**config.mk**
```make
export PLATFORM = ihp-sg13g2
export DESIGN_NAME = tdm_demux4_flat
export DESIGN_NICKNAME = d
export VERILOG_FILES = /design/src/rtl/tdm_demux4_if.sv /design/src/rtl/tdm_demux4.sv /design/src/flat_wrapper.sv
export SDC_FILE = /design/constraint.sdc
export NUM_CORES = 1
export LEC_CHECK = 0
export ABC_AREA = 1
export BUFFER_PORTS_ARGS = -buffer_cell sg13g2_buf_4
export CAP_MARGIN = 10
export CORE_AREA = 22 22 85 88
export CTS_CLUSTER_DIAMETER = 80
export CTS_CLUSTER_SIZE = 8
export DETAILED_ROUTE_END_ITERATION = 10
export DIE_AREA = 0 0 107 110
export SYNTH_ARGS = -nofsm -noshare
export SYNTH_HDL_FRONTEND = slang
export SYNTH_SLANG_ARGS = --single-unit
```
**constraint.sdc**
```tcl
create_clock -name clk -period 1.2 [get_ports clk]
set_clock_uncertainty 0.05 [all_clocks]
set_input_delay 0.24 -clock clk [delete_from_list [all_inputs] [get_ports clk]]
set_output_delay 0.24 -clock clk [all_outputs]
set_load 0.02 [all_outputs]
```
**src/rtl/tdm_demux4_if.sv**
```systemverilog
// Bundle of the serial TDM link input and the rebuilt parallel frame output.
// TDM_DEMUX_PARITY_EN adds the parity_err signal to the bundle.
interface tdm_demux4_if;
  logic       en;
  logic       din;
  logic       frame_sync;
  logic [3:0] d;
  logic       frame_valid;
  logic       sync_lost;
`ifdef TDM_DEMUX_PARITY_EN
  logic       parity_err;

  modport master (output en, din, frame_sync,
                  input  d, frame_valid, sync_lost, parity_err);
  modport slave  (input  en, din, frame_sync,
                  output d, frame_valid, sync_lost, parity_err);
`else
  modport master (output en, din, frame_sync,
                  input  d, frame_valid, sync_lost);
  modport slave  (input  en, din, frame_sync,
                  output d, frame_valid, sync_lost);
`endif
endinterface

```
**src/rtl/tdm_demux4.sv**
```systemverilog
// Four-slot TDM demultiplexer with HUNT/LOCKED frame alignment and flywheel miss counting.
// Defining TDM_DEMUX_PARITY_EN adds a fifth even-parity slot and the parity_err pulse.
module tdm_demux4 #(
  parameter int MISS_LIMIT = 2
) (
  input  logic          clk,
  input  logic          rst_n,
  tdm_demux4_if.slave   bus
);

`ifdef TDM_DEMUX_PARITY_EN
  localparam int N = 5;
`else
  localparam int N = 4;
`endif
  localparam int COLW = N - 1;
  localparam logic [2:0] LAST_SLOT = 3'(N - 1);
  localparam logic [2:0] MISS_LIM  = 3'(MISS_LIMIT);

  typedef enum logic {HUNT, LOCKED} state_t;

  state_t          r_state, w_state_nxt;
  logic [2:0]      r_cnt, w_cnt_nxt;
  logic [2:0]      r_miss, w_miss_nxt;
  logic [2:0]      w_miss_inc;
  logic [COLW-1:0] r_col, w_col_nxt;
  logic [3:0]      r_d, w_d_nxt;
  logic            r_fv, w_fv_nxt;
`ifdef TDM_DEMUX_PARITY_EN
  logic            r_perr, w_perr_nxt;
`endif

  always_ff @(posedge clk or negedge rst_n) begin
    if (!rst_n) begin
      r_state <= HUNT;
      r_cnt   <= '0;
      r_miss  <= '0;
      r_col   <= '0;
      r_d     <= '0;
      r_fv    <= 1'b0;
`ifdef TDM_DEMUX_PARITY_EN
      r_perr  <= 1'b0;
`endif
    end else begin
      r_state <= w_state_nxt;
      r_cnt   <= w_cnt_nxt;
      r_miss  <= w_miss_nxt;
      r_col   <= w_col_nxt;
      r_d     <= w_d_nxt;
      r_fv    <= w_fv_nxt;
`ifdef TDM_DEMUX_PARITY_EN
      r_perr  <= w_perr_nxt;
`endif
    end
  end

  always_comb begin
    w_state_nxt = r_state;
    w_cnt_nxt   = r_cnt;
    w_miss_nxt  = r_miss;
    w_col_nxt   = r_col;
    w_d_nxt     = r_d;
    w_fv_nxt    = 1'b0;
`ifdef TDM_DEMUX_PARITY_EN
    w_perr_nxt  = 1'b0;
`endif
    w_miss_inc  = r_miss + 3'd1;

    if (bus.en) begin
      case (r_state)
        HUNT: begin
          if (bus.frame_sync) begin
            w_state_nxt  = LOCKED;
            w_col_nxt[0] = bus.din;
            w_cnt_nxt    = 3'd1;
            w_miss_nxt   = '0;
          end
        end
        LOCKED: begin
          if (r_cnt == 3'd0 && bus.frame_sync) begin
            w_col_nxt[0] = bus.din;
            w_cnt_nxt    = 3'd1;
            w_miss_nxt   = '0;
          end else if (r_cnt == 3'd0 || bus.frame_sync) begin
            // Missing or misplaced sync: reaching the limit wins over taking the slot.
            if (w_miss_inc >= MISS_LIM) begin
              w_state_nxt = HUNT;
              w_cnt_nxt   = '0;
              w_miss_nxt  = '0;
            end else begin
              w_col_nxt[0] = bus.din;
              w_cnt_nxt    = 3'd1;
              w_miss_nxt   = w_miss_inc;
            end
          end else if (r_cnt == LAST_SLOT) begin
            w_cnt_nxt = '0;
            w_fv_nxt  = 1'b1;
`ifdef TDM_DEMUX_PARITY_EN
            w_d_nxt    = r_col[3:0];
            w_perr_nxt = ^{bus.din, r_col};
`else
            w_d_nxt    = {bus.din, r_col[2:0]};
`endif
          end else begin
            for (int k = 1; k < COLW; k++) begin
              if (r_cnt == 3'(k)) w_col_nxt[k] = bus.din;
            end
            w_cnt_nxt = r_cnt + 3'd1;
          end
        end
        default: w_state_nxt = HUNT;
      endcase
    end
  end

  assign bus.d           = r_d;
  assign bus.frame_valid = r_fv;
  assign bus.sync_lost   = (r_state == HUNT);
`ifdef TDM_DEMUX_PARITY_EN
  assign bus.parity_err  = r_perr;
`endif

endmodule

```
**src/flat_wrapper.sv**
```systemverilog
// flat-port wrapper written by rule: the top's interface ports become plain ports
module tdm_demux4_flat 
#(
  parameter int MISS_LIMIT = 2
)
  (clk, rst_n, bus_en, bus_din, bus_frame_sync, bus_d, bus_frame_valid, bus_sync_lost);
  tdm_demux4_if bus_i ();
  input  logic clk;
  input  logic rst_n;
  input wire logic [$bits(bus_i.en)-1:0] bus_en;
  input wire logic [$bits(bus_i.din)-1:0] bus_din;
  input wire logic [$bits(bus_i.frame_sync)-1:0] bus_frame_sync;
  output wire logic [$bits(bus_i.d)-1:0] bus_d;
  output wire logic [$bits(bus_i.frame_valid)-1:0] bus_frame_valid;
  output wire logic [$bits(bus_i.sync_lost)-1:0] bus_sync_lost;
  assign bus_i.en = bus_en;
  assign bus_i.din = bus_din;
  assign bus_i.frame_sync = bus_frame_sync;
  assign bus_d = bus_i.d;
  assign bus_frame_valid = bus_i.frame_valid;
  assign bus_sync_lost = bus_i.sync_lost;
  tdm_demux4 #(.MISS_LIMIT(MISS_LIMIT)) u_core (.clk(clk), .rst_n(rst_n), .bus(bus_i));
endmodule
```
Word-level counts from Yosys, hierarchy flattened
Index checks and enable logic that the tools add are counted.
Storage, ports and cells
  word-level logic and storage cells: 56
  bits of input ports: 5
  output and inout bits: 6
  register bits after elaboration: 15
Cells by class
  add/sub/neg operators: 2
  bitwise operators: 4
  muxes and demuxes: 26
  $lt $le $gt $ge: 1
  reduce and logical (&&, ||, !) cells: 9
  eq/ne operators: 6
Operator list (count)
  3-bit 2-to-1 mux: 8
  1-bit 2-to-1 mux: 14
  3-bit one-hot mux with 2 select lines: 2
  6-bit AND reduction: 2
  3-bit by 1-bit adder with 3-bit output (second input constant): 2
  3-bit by 2-bit equality test with 1-bit output (second input constant): 2
  3-bit != test (second input constant): 2
  5-bit AND reduction: 1
  1-bit NOT: 4
  1-bit one-hot mux with 2 select lines: 2
  4-bit AND reduction: 1
  3-bit by 1-bit equality test with 1-bit output (second input constant): 1
  3-bit by 2-bit >= comparator with 1-bit output (second input constant): 1
  3-bit zero test: 1
  3-bit AND reduction: 1
  2-bit != test (second input constant): 1
  2-bit AND reduction: 1
  1-bit logical AND: 1
  1-bit logical OR: 1

Depth between registers and ports, before layout
Gate-level depths: netlist of run 1.
  word-level depth: 6
  depth in mapped cells: 8
  depth with buffers taken out: 8

Worst setup path after synthesis of run 1
No wires, ideal clock.
  path kind: reg-to-reg
  start: register u_core.r_cnt[2]
  end: register u_core.r_d[0], in the netlist u_core.bus.d[0]
  required time: 1.030 ns
  arrival: 0.712 ns
  clock period less this slack: 0.882 ns
  library setup time: 0.120 ns
  setup slack: 0.318 ns
  buffers on the path: 0
  stages on the path, launching flop included: 8
  path through: dfrbpq_1 nor2_2 nand2_2 nand2_2 nor2_2 nand3_1 nand2_1 nand2_1
Between the ends
  longest elaborated chain between the ends: 4
  elaborated cells on any way between the ends: 7
  classes of those cells: eq/ne (1); bitwise (2); reduce/logical (4)
RTL lines
  start, declared: RTL line tdm_demux4.sv:23  | logic [2:0] r_cnt, w_cnt_nxt;
  start signal, assigned: RTL line tdm_demux4.sv:46  | r_cnt <= w_cnt_nxt;
  3-bit zero test: RTL line tdm_demux4.sv:80, tdm_demux4.sv:84
  1-bit logical AND or 1-bit logical OR (tied branches): RTL line tdm_demux4.sv:80, tdm_demux4.sv:84
  1-bit NOT (no line)
  5-bit AND reduction (no line) *
  end signal, assigned: RTL line tdm_demux4.sv:49  | r_d <= w_d_nxt;
  end, declared: RTL line tdm_demux4.sv:27  | logic [3:0] r_d, w_d_nxt;
Every way passes the cells marked *; elsewhere a longest branch is shown, timed or not.
A chain may end at the register's enable or synchronous reset.

Worst setup path after layout of run 1
  start: register u_core.r_cnt[2]
  end: register u_core.r_d[1], in the netlist u_core.bus.d[1]
The elaborated chain is that of the path after synthesis.

==> out/results.ini, run 1 <==
[global_routing]
grt_max_degree = 8
antenna_found_initial = 0
grt_pass1_wl_mm = 2.92
grtUsagemetal3 = 0.0411
grt.overflow.total = 0
metal2_usage = 0.0547
top_usage_layer = Metal2
grt.total_usage = 0.0236
grt_pass1_vias = 515
use_metal4 = 0

[sta]
setup_viol = 0
rsz0062_at_grt = no
finalWorstPathRequiredPeriod_ns = 1.04
worst_pin_slew_ns = 0.239
final.setup.tns_ns = 0
period_share = 0.870
drv_slew = 0
relSlewSlack = 0.905
hold_viol = 0
drv_fanout = 0
fmax_ghz = 0.958

[clocking]
htree_levels = 1
cts_made_buffers = 3
cts_setup_buffers = 0
cts.sinks = 13
clockBufferDepth = 2
ctsResizeCount = 0
insertion_delay_ns = 0.17
cts_hold_buf = 0
cts_tree = done
clkTransAtPathRegs_ns = 0.08
cts-root-buf = buf_2

[worst_hold_path]
hold_start = bus_din
hold_path.class = in2reg

[logic_synthesis]
synthMuxAreaShare = 0
synth-xor-area-share = 0
ys.warnings.count = 1
syn_avg_cell_area_um2 = 15.5
synth_nets = 79
synth_comb_area_leader = simple AND/OR/NAND/NOR gates
yosysSeqAreaShare = 0.555
synth_compound_area_frac = 0.0395
synth_seq_cells = 13
syn_inst = 74
synth-simple-area-share = 0.348
synth_cell_type_count = 16
synth_area_um2 = 1150

[outcome]
status = completed

[place]
portBuffers = 10
finalWeightedCongestion = 0.457
dp_hpwl_mm = 1.56

[power]
power_density_nw_per_um2 = 1100
total_power_mw = 1.48
ir_worst_vdd_mv = 6.09
p_leak_nw = 174

[routing]
routedWlPerCell_um = 20.6
num_vias = 495
drc = 0
first_pass_iters = 2
antenna_left = 0
drtIter0Drc = 27
drt_wl_total_mm = 1.85
vias_per_cell = 5.50

[floorplanning]
core-area_um2 = 4040
die_y_um = 110
initial_core_util = 0.284
taps = 0
num_io_pins = 11
row_count = 17
dieWidth_um = 107
fp.dieArea_um2 = 11800

[cells_and_area]
layout_commonest_cell = nand2_1
final_cell_mix = nand2_1 (22), dfrbpq_1 (13), buf_4 (10)
regArea_um2 = 637
areaGrowthSynthToFinish_pct = 16.7
fillerInstances = 268
nets = 96
drive_above_1_share = 0.233
diodes = 0
multiInputGateArea_um2 = 445

[flow_run]
maxCapViolations = 0

[critical_path]
worstPathRequired_ns = 1.21
worstSetupPathType = reg2reg
r2r-start = u_core.r_cnt[2]$_DFFE_PN0P_
worst_setup_path_end_kind = flop
cp-start-kind = flop
crit_arrival_ns = 1.05
crit_fanout = 7
critPathLaunch = u_core.r_cnt[2]$_DFFE_PN0P_

[synthesized netlist by cell type, drive strengths merged]
cell type  number  area [µm²]
nor2            4        36.3
nand2          24         181
nor2b           2        18.1
dfrbpq         13         637
nor3            5        52.6
o21ai           2        18.1
a21oi           3        27.2
nand4           4        43.5
inv            10        67.1
nand3           5        45.4
nor4            2        21.8
[area by class of cell]
class	instances	share of cell area
multi-input combinational	51	0.332
clock buffer	3	0.0203
timing repair buffer	12	0.119
clock inverter	1	0.00406
sequential	13	0.475
inverter	10	0.0501
[layer usage]
layer | part of all wire | wire length [µm]
Metal5 | 0 | 0
Metal4 | 0.014 | 26
Metal3 | 0.47 | 866
Metal2 | 0.52 | 957
[where the power goes]
group	internal [mW]	total, mW	switching (mW)
Sequential	0.818	0.894	0.0757
Combinational	0.189	0.449	0.260
Clock	0.0528	0.139	0.0860
[critical path, stage by stage (launching register included)]
cell      delay, ns
dfrbpq_1       0.25
nor2_2         0.05
nand2_2        0.04
nand2_2        0.08
nor2_2         0.13
nand3_1        0.20
nand2_1        0.07
nand2_1        0.05
[registers in the layout (all words and copies together), names as in the netlist]
register                cells
u_core.bus.d                4
u_core.r_cnt                3
u_core.r_col                3
u_core.bus.frame_valid      1
u_core.r_miss               1
u_core.r_state              1
[worst paths after layout]
| kind | endpoint | slack, ns | cells past startpoint |
|---|---|---|---|
| setup / recovery | u_core.bus.d[1]$_DFFE_PN0P_ | 0.16 | 7 |
| hold / removal | u_core.r_col[0]$_DFFE_PN0P_ | 0.19 | 3 |
| setup reg to reg | u_core.bus.d[1]$_DFFE_PN0P_ | 0.16 | 7 |
| hold reg to reg | u_core.r_col[0]$_DFFE_PN0P_ | 0.25 | 2 |
| max in group asynchronous | u_core.bus.d[0]$_DFFE_PN0P_ | 0.63 | 2 |
| min in group asynchronous | u_core.r_cnt[2]$_DFFE_PN0P_ | 0.22 | 1 |
[stage by stage]
stage	util	worst slack, ns	area, µm²	hold slack [ns]	std cells
2_1_floorplan	-	0.318	1150	0.216	74
3_3_place_gp	0.324	0.187	1310	0.232	86
3_5_place_dp	0.324	0.153	1310	0.233	86
4_1_cts	0.332	0.162	1340	0.190	90
5_1_grt	0.332	0.0416	1340	0.191	90
6_report	0.332	0.156	1340	0.194	90
[cells by family after synthesis]
logic type,count (synthesis)
buffers and inverters,10
AOI/OAI and AO/OA,5
DFF,13
and+or+nand+nor,46
(Power assumes the default switching activity.)
==> inputs of run 2 (changes only) <==
- CORE_AREA: 22 22 85 88 -> 20 20 83 86
- DIE_AREA: 0 0 107 110 -> 0 0 103 106
==> out/results.ini, run 2 (synthesis gave the netlist of run 1 again) <==
[sta]
hold_viol = 0  ; unchanged
setup_viol = 0  ; unchanged
final.setup.tns_ns = 0  ; unchanged
drv_slew = 0  ; unchanged
finalWorstPathRequiredPeriod_ns = 1.03  ; was 1.04 ns
drv_fanout = 0  ; unchanged
fmax_ghz = 0.967  ; was 0.958 GHz
whs_ns = 0.188  ; was 0.194 ns
worst_pin_slew_ns = 0.228  ; was 0.239 ns
rsz0062_at_grt = no  ; unchanged
period_share = 0.862  ; was 0.870
relSlewSlack = 0.909  ; was 0.905

[floorplanning]
row_count = 16  ; was 17
die_y_um = 106  ; was 110 µm
dieWidth_um = 103  ; was 107 µm
num_io_pins = 11  ; unchanged
fp.dieArea_um2 = 10900  ; was 11800 µm²
taps = 0  ; unchanged
initial_core_util = 0.304  ; was 0.284
core-area_um2 = 3770  ; was 4040 µm²

[clocking]
cts.sinks = 13  ; unchanged
cts_tree = done  ; unchanged
clkTransAtPathRegs_ns = 0.08  ; about the same
ctsResizeCount = 0  ; unchanged
cts_setup_buffers = 0  ; unchanged
clockBufferDepth = 2  ; unchanged
cts_made_buffers = 3  ; unchanged
htree_levels = 1  ; unchanged
cts-root-buf = buf_2  ; unchanged
insertion_delay_ns = 0.18  ; was 0.17 ns
cts_hold_buf = 0  ; unchanged

[power]
pwr-share-comb = 0.303  ; about the same
switchingPower_mw = 0.421  ; about the same
switching_share = 0.285  ; was 0.284
ir_worst_vdd_mv = 7.03  ; was 6.09 mV
p_leak_nw = 160  ; was 174 nW
clockPowerShare = 0.096  ; was 0.094
power.internal_mw = 1.06  ; about the same
p_seq_frac = 0.602  ; was 0.603
power_density_nw_per_um2 = 1100  ; about the same

[critical_path]
reg2reg_setup_slack_ns = 0.17  ; was 0.16 ns
crit_chain = nor2_2, nand2_2, nand2_2, nor2_2, nand3_1, nand2_1, nand2_1  ; unchanged
cp-start-kind = flop  ; unchanged
worst_r2r_endpoint = u_core.bus.d[2]$_DFFE_PN0P_  ; was u_core.bus.d[1]$_DFFE_PN0P_
cp-endpoint = u_core.bus.d[2]$_DFFE_PN0P_  ; was u_core.bus.d[1]$_DFFE_PN0P_
worst_setup_path_end_kind = flop  ; unchanged
r2r-start = u_core.r_cnt[2]$_DFFE_PN0P_  ; unchanged
crit_slowest_cell = dfrbpq_1  ; unchanged
worstSetupPathType = reg2reg  ; unchanged
r2r.worst_path.cells = 7  ; unchanged
crit_arrival_ns = 1.05  ; about the same
worstPathRequired_ns = 1.21  ; about the same
critPathLaunch = u_core.r_cnt[2]$_DFFE_PN0P_  ; unchanged
slowest_delay_ns = 0.25  ; about the same
crit_fanout = 7  ; unchanged

[routing]
num_vias = 516  ; was 495
vias_per_cell = 5.73  ; was 5.50
drt_wl_total_mm = 1.81  ; was 1.85 mm
drtIter0Drc = 38  ; was 27
antenna_left = 0  ; unchanged
first_pass_iters = 4  ; was 2
routedWlPerCell_um = 20.1  ; was 20.6 µm
drc = 0  ; unchanged

[global_routing]
grt.total_usage = 0.0261  ; was 0.0236
grt_pass1_vias = 549  ; was 515
metal2_usage = 0.0570  ; was 0.0547
grt_pass1_wl_mm = 3.10  ; was 2.92 mm
use_metal4 = 0  ; unchanged
antenna_found_initial = 0  ; unchanged
grt.overflow.total = 0  ; unchanged
grt_max_degree = 9  ; was 8
grtUsagemetal3 = 0.0484  ; was 0.0411
top_usage_layer = Metal2  ; unchanged

[cells_and_area]
nets = 96  ; unchanged
final_cell_mix = nand2_1 (22), dfrbpq_1 (13), buf_4 (10)  ; unchanged
post-route-util = 0.355  ; was 0.332
diodes = 0  ; unchanged
largest_register_ffs = 4  ; unchanged
drive_above_1_share = 0.233  ; unchanged
fillerInstances = 242  ; was 268
multiInputGateArea_um2 = 445  ; unchanged
regArea_um2 = 637  ; unchanged
layout_commonest_cell = nand2_1  ; unchanged
areaGrowthSynthToFinish_pct = 16.7  ; unchanged

[place]
dp_hpwl_mm = 1.47  ; was 1.56 mm
portBuffers = 10  ; unchanged
finalWeightedCongestion = 0.507  ; was 0.457

[worst_hold_path]
hold_path.class = in2reg  ; unchanged

[outcome]
status = completed  ; unchanged

[flow_run]
maxCapViolations = 0  ; unchanged

## run 2: worst min-delay path by stage
stage                                       end  cells after the start  slack, ns                         from
detailed placement  u_core.bus.d[1]$_DFFE_PN0P_                      2       0.23  u_core.bus.d[1]$_DFFE_PN0P_
global placement    u_core.bus.d[1]$_DFFE_PN0P_                      2       0.23  u_core.bus.d[1]$_DFFE_PN0P_
finish              u_core.r_col[1]$_DFFE_PN0P_                      3       0.19                      bus_din
global route        u_core.r_cnt[1]$_DFFE_PN0P_                      1       0.20                        rst_n
floorplan           u_core.r_col[0]$_DFFE_PN0P_                      2       0.22  u_core.r_col[0]$_DFFE_PN0P_
CTS                 u_core.r_col[1]$_DFFE_PN0P_                      3       0.18                      bus_din
## run 2: metal layers
layer   vias up  wire (µm)
Metal5        -          0
Metal4        0         13
Metal3        4        953
Metal2      227        838
Metal1      285          -
## run 2: critical path, delay by kind of cell (launching register included)
kind,cells,cell delay (ns)
AND/OR/NAND/NOR,7,0.61
flip-flops,1,0.25
## run 2: metrics by stage
stage,total power [mW],worst slack [ns],area (µm²),std cells
floorplan,1.18,0.318,1150,74
global placement,1.35,0.136,1310,86
detailed placement,1.36,0.145,1310,86
CTS,1.49,0.165,1340,90
global route,1.56,0.0411,1340,90
finish,1.48,0.166,1340,90
## run 2: power groups by stage
stage / clock network [mW] / logic [mW] / registers (mW)
2_1_floorplan: 0 / 0.255 / 0.923
3_3_place_gp: 0 / 0.448 / 0.905
3_5_place_dp: 0 / 0.452 / 0.904
4_1_cts: 0.144 / 0.453 / 0.893
5_1_grt: 0.157 / 0.503 / 0.904
6_report: 0.142 / 0.448 / 0.891
## run 2: layout make-up
type,count,share of cell area
clock buffers,3,0.0203
clock inverters,1,0.00406
inverters,10,0.0501
multi-input cells,51,0.332
flip-flops and latches,13,0.475
repair buffers,12,0.119
==> inputs of run 3 (changes only) <==
- ABC_AREA: 1 -> not set
==> out/results.ini, run 3 <==
[outcome]
status = completed  ; unchanged

[floorplanning]
core-area_um2 = 3770  ; unchanged
dieWidth_um = 103  ; unchanged
num_io_pins = 11  ; unchanged
initial_core_util = 0.294  ; was 0.304
taps = 0  ; unchanged
die_y_um = 106  ; unchanged
row_count = 16  ; unchanged
fp.dieArea_um2 = 10900  ; unchanged

[routing]
vias_per_cell = 6.12  ; was 5.73
top_layer_used = Metal4  ; unchanged
antenna_left = 0  ; unchanged
drc = 0  ; unchanged
first_pass_iters = 2  ; was 4
wirelength_metal2_um = 877  ; was 838 µm
drtIter0Drc = 33  ; was 38
drt_wl_total_mm = 1.83  ; was 1.81 mm
metal3_length_um = 951  ; was 953 µm
wl_metal4_um = 2  ; was 13 µm
num_vias = 453  ; was 516
routedWlPerCell_um = 24.7  ; was 20.1 µm

[logic_synthesis]
ys.warnings.count = 1  ; unchanged
yosysSeqAreaShare = 0.574  ; was 0.555
syn_avg_cell_area_um2 = 19.8  ; was 15.5 µm²
yosysTopAreaCell = dfrbpq_1  ; unchanged
synth_seq_cells = 13  ; unchanged
synth_area_um2 = 1110  ; was 1150 µm²
synthTopCellsByArea = dfrbpq_1 (57%), mux2_1 (11%), nor3_1 (4.9%), o21ai_1 (4.1%), a221oi_1 (2.6%)  ; was dfrbpq_1 (55%), nand2_1 (14%), nand3_1 (3.9%), nand4_1 (3.8%), inv_1 (3.3%)
synth_common_cells = dfrbpq_1 (13), mux2_1 (7), nor3_1 (6)  ; was nand2_1 (22), dfrbpq_1 (13), inv_1 (7)
synth_cell_type_count = 19  ; was 16
syn_inst = 56  ; was 74
synth_nets = 61  ; was 79
synth_ff_type = dfrbpq_1  ; unchanged
synth_top_area_share = 0.574  ; was 0.555
yosys.cell_count.top_type = dfrbpq_1  ; was nand2_1

[clocking]
clockBufferDepth = 2  ; unchanged
cts_setup_buffers = 0  ; unchanged
clkTransAtPathRegs_ns = 0.08  ; about the same
cts_tree = done  ; unchanged
cts.sinks = 13  ; unchanged
cts_made_buffers = 3  ; unchanged
ctsResizeCount = 0  ; unchanged
cts_hold_buf = 0  ; unchanged
insertion_delay_ns = 0.17  ; was 0.18 ns
cts-root-buf = buf_2  ; unchanged
htree_levels = 1  ; unchanged

[cells_and_area]
nets = 80  ; was 96
diodes = 0  ; unchanged
areaGrowthSynthToFinish_pct = 18.0  ; was 16.7%
largest_register_ffs = 4  ; unchanged
layout_commonest_cell = dfrbpq_1  ; was nand2_1
final_cell_mix = dfrbpq_1 (13), buf_4 (10), mux2_1 (7)  ; was nand2_1 (22), dfrbpq_1 (13), buf_4 (10)
final_area_um2 = 1310  ; was 1340 µm²
drive_above_1_share = 0.203  ; was 0.233

[sta]
fmax_ghz = 0.925  ; was 0.967 GHz
finalWorstPathRequiredPeriod_ns = 1.08  ; was 1.03 ns
setup_viol = 0  ; unchanged
relSlewSlack = 0.920  ; was 0.909
rsz0062_at_grt = no  ; unchanged
worst_pin_slew_ns = 0.200  ; was 0.228 ns
drv_slew = 0  ; unchanged
final.setup.tns_ns = 0  ; unchanged
hold_viol = 0  ; unchanged
drv_fanout = 0  ; unchanged
period_share = 0.901  ; was 0.862

[power]
clockPowerShare = 0.099  ; was 0.096
p_leak_nw = 160  ; about the same
switching_share = 0.250  ; was 0.285
pwr-share-comb = 0.289  ; was 0.303
switchingPower_mw = 0.354  ; was 0.421 mW
power.internal_mw = 1.06  ; about the same
power_density_nw_per_um2 = 1080  ; was 1100 nW/µm²
ir_worst_vdd_mv = 2.88  ; was 7.03 mV
p_seq_frac = 0.613  ; was 0.602

[critical_path]
worstSetupPathType = reg2reg  ; unchanged
crit_fanout = 7  ; unchanged
worstPathRequired_ns = 1.20  ; was 1.21 ns
crit_arrival_ns = 1.08  ; was 1.05 ns
worst_setup_path_end_kind = flop  ; unchanged
cp-start-kind = flop  ; unchanged

[global_routing]
grt.total_usage = 0.0264  ; was 0.0261
grt.overflow.total = 0  ; unchanged
grt_pass1_vias = 453  ; was 549
antenna_found_initial = 0  ; unchanged
grt_max_degree = 9  ; unchanged
grt_pass1_wl_mm = 2.98  ; was 3.10 mm

[place]
dp_hpwl_mm = 1.40  ; was 1.47 mm
finalWeightedCongestion = 0.490  ; was 0.507
portBuffers = 10  ; unchanged
placed_area_um2 = 1280  ; was 1310 µm²

[flow_run]
maxCapViolations = 0  ; unchanged

[worst_hold_path]
hold_path.class = in2reg  ; unchanged

-- run 3: changes by cell type after synthesis, moves of 3 or more --
cell / change
o21ai_1: +3
nand2_1: -20
mux2_1: +7
nand4_1: -4
nand3_1: -3
-- run 3: per-layer routing --
layer | vias to the layer above | GRT usage
Metal5 | - | 0
Metal2 | 206 | 0.0611
Metal3 | 2 | 0.0464
Metal4 | 0 | 0
Metal1 | 245 | -
-- run 3: worst max-delay path, stage by stage (launching register included) --
cell and delay [ns]:
dfrbpq_1 0.20, buf_1 0.14, nand2_1 0.14, nor3_1 0.15
nand3b_1 0.12, mux2_1 0.15
-- run 3: power groups by stage --
stage,registers (mW),logic [mW],clock network (mW)
floorplan,0.912,0.202,0
global placement,0.881,0.401,0
detailed placement,0.882,0.410,0
CTS,0.871,0.413,0.143
finish,0.868,0.409,0.140
global route,0.882,0.455,0.162
-- run 3: logic make-up after synthesis --
logic type	share of synthesized area
and+or+nand+nor	0.159
DFF	0.574
AOI/OAI and AO/OA	0.0917
muxes	0.115
buffers and inverters	0.0475
xor gates and xnor gates	0.0131
-- run 3: worst paths after layout --
| kind | from | to | slack [ns] | cells past startpoint |
|---|---|---|---|---|
| max | u_core.r_state$_DFFE_PN0P_ | u_core.r_col[2]$_DFFE_PN0P_ | 0.12 | 5 |
| min reg2reg | u_core.r_col[1]$_DFFE_PN0P_ | u_core.bus.d[1]$_DFFE_PN0P_ | 0.28 | 1 |
| max reg2reg | u_core.r_state$_DFFE_PN0P_ | u_core.r_col[2]$_DFFE_PN0P_ | 0.12 | 5 |
| max in group asynchronous | rst_n | u_core.r_col[2]$_DFFE_PN0P_ | 0.62 | 2 |
| min in group asynchronous | rst_n | u_core.bus.frame_valid$_DFF_PN0_ | 0.22 | 1 |
| min | bus_din | u_core.r_col[0]$_DFFE_PN0P_ | 0.21 | 2 |
-- run 3: metrics by stage --
step                      setup slack, ns  power [mW]   util  hold slack (ns)  cells
final                               0.119        1.42  0.347            0.209     74
after global routing              0.00804        1.50  0.347            0.197     74
after floorplan                     0.204        1.11      -            0.237     56
after global placement             0.0764        1.28  0.338            0.260     70
after detailed placement           0.0455        1.29  0.338            0.261     70
after CTS                           0.127        1.43  0.347            0.209     74
-- run 3: final cells by class --
type                       instances  area (µm²)
fill                             250        2470
clock buffer                       3        27.2
clock inverter                     1        5.44
sequential                        13         637
timing repair buffer              15         181
inverter                           6        38.1
multi-input combinational         36         419
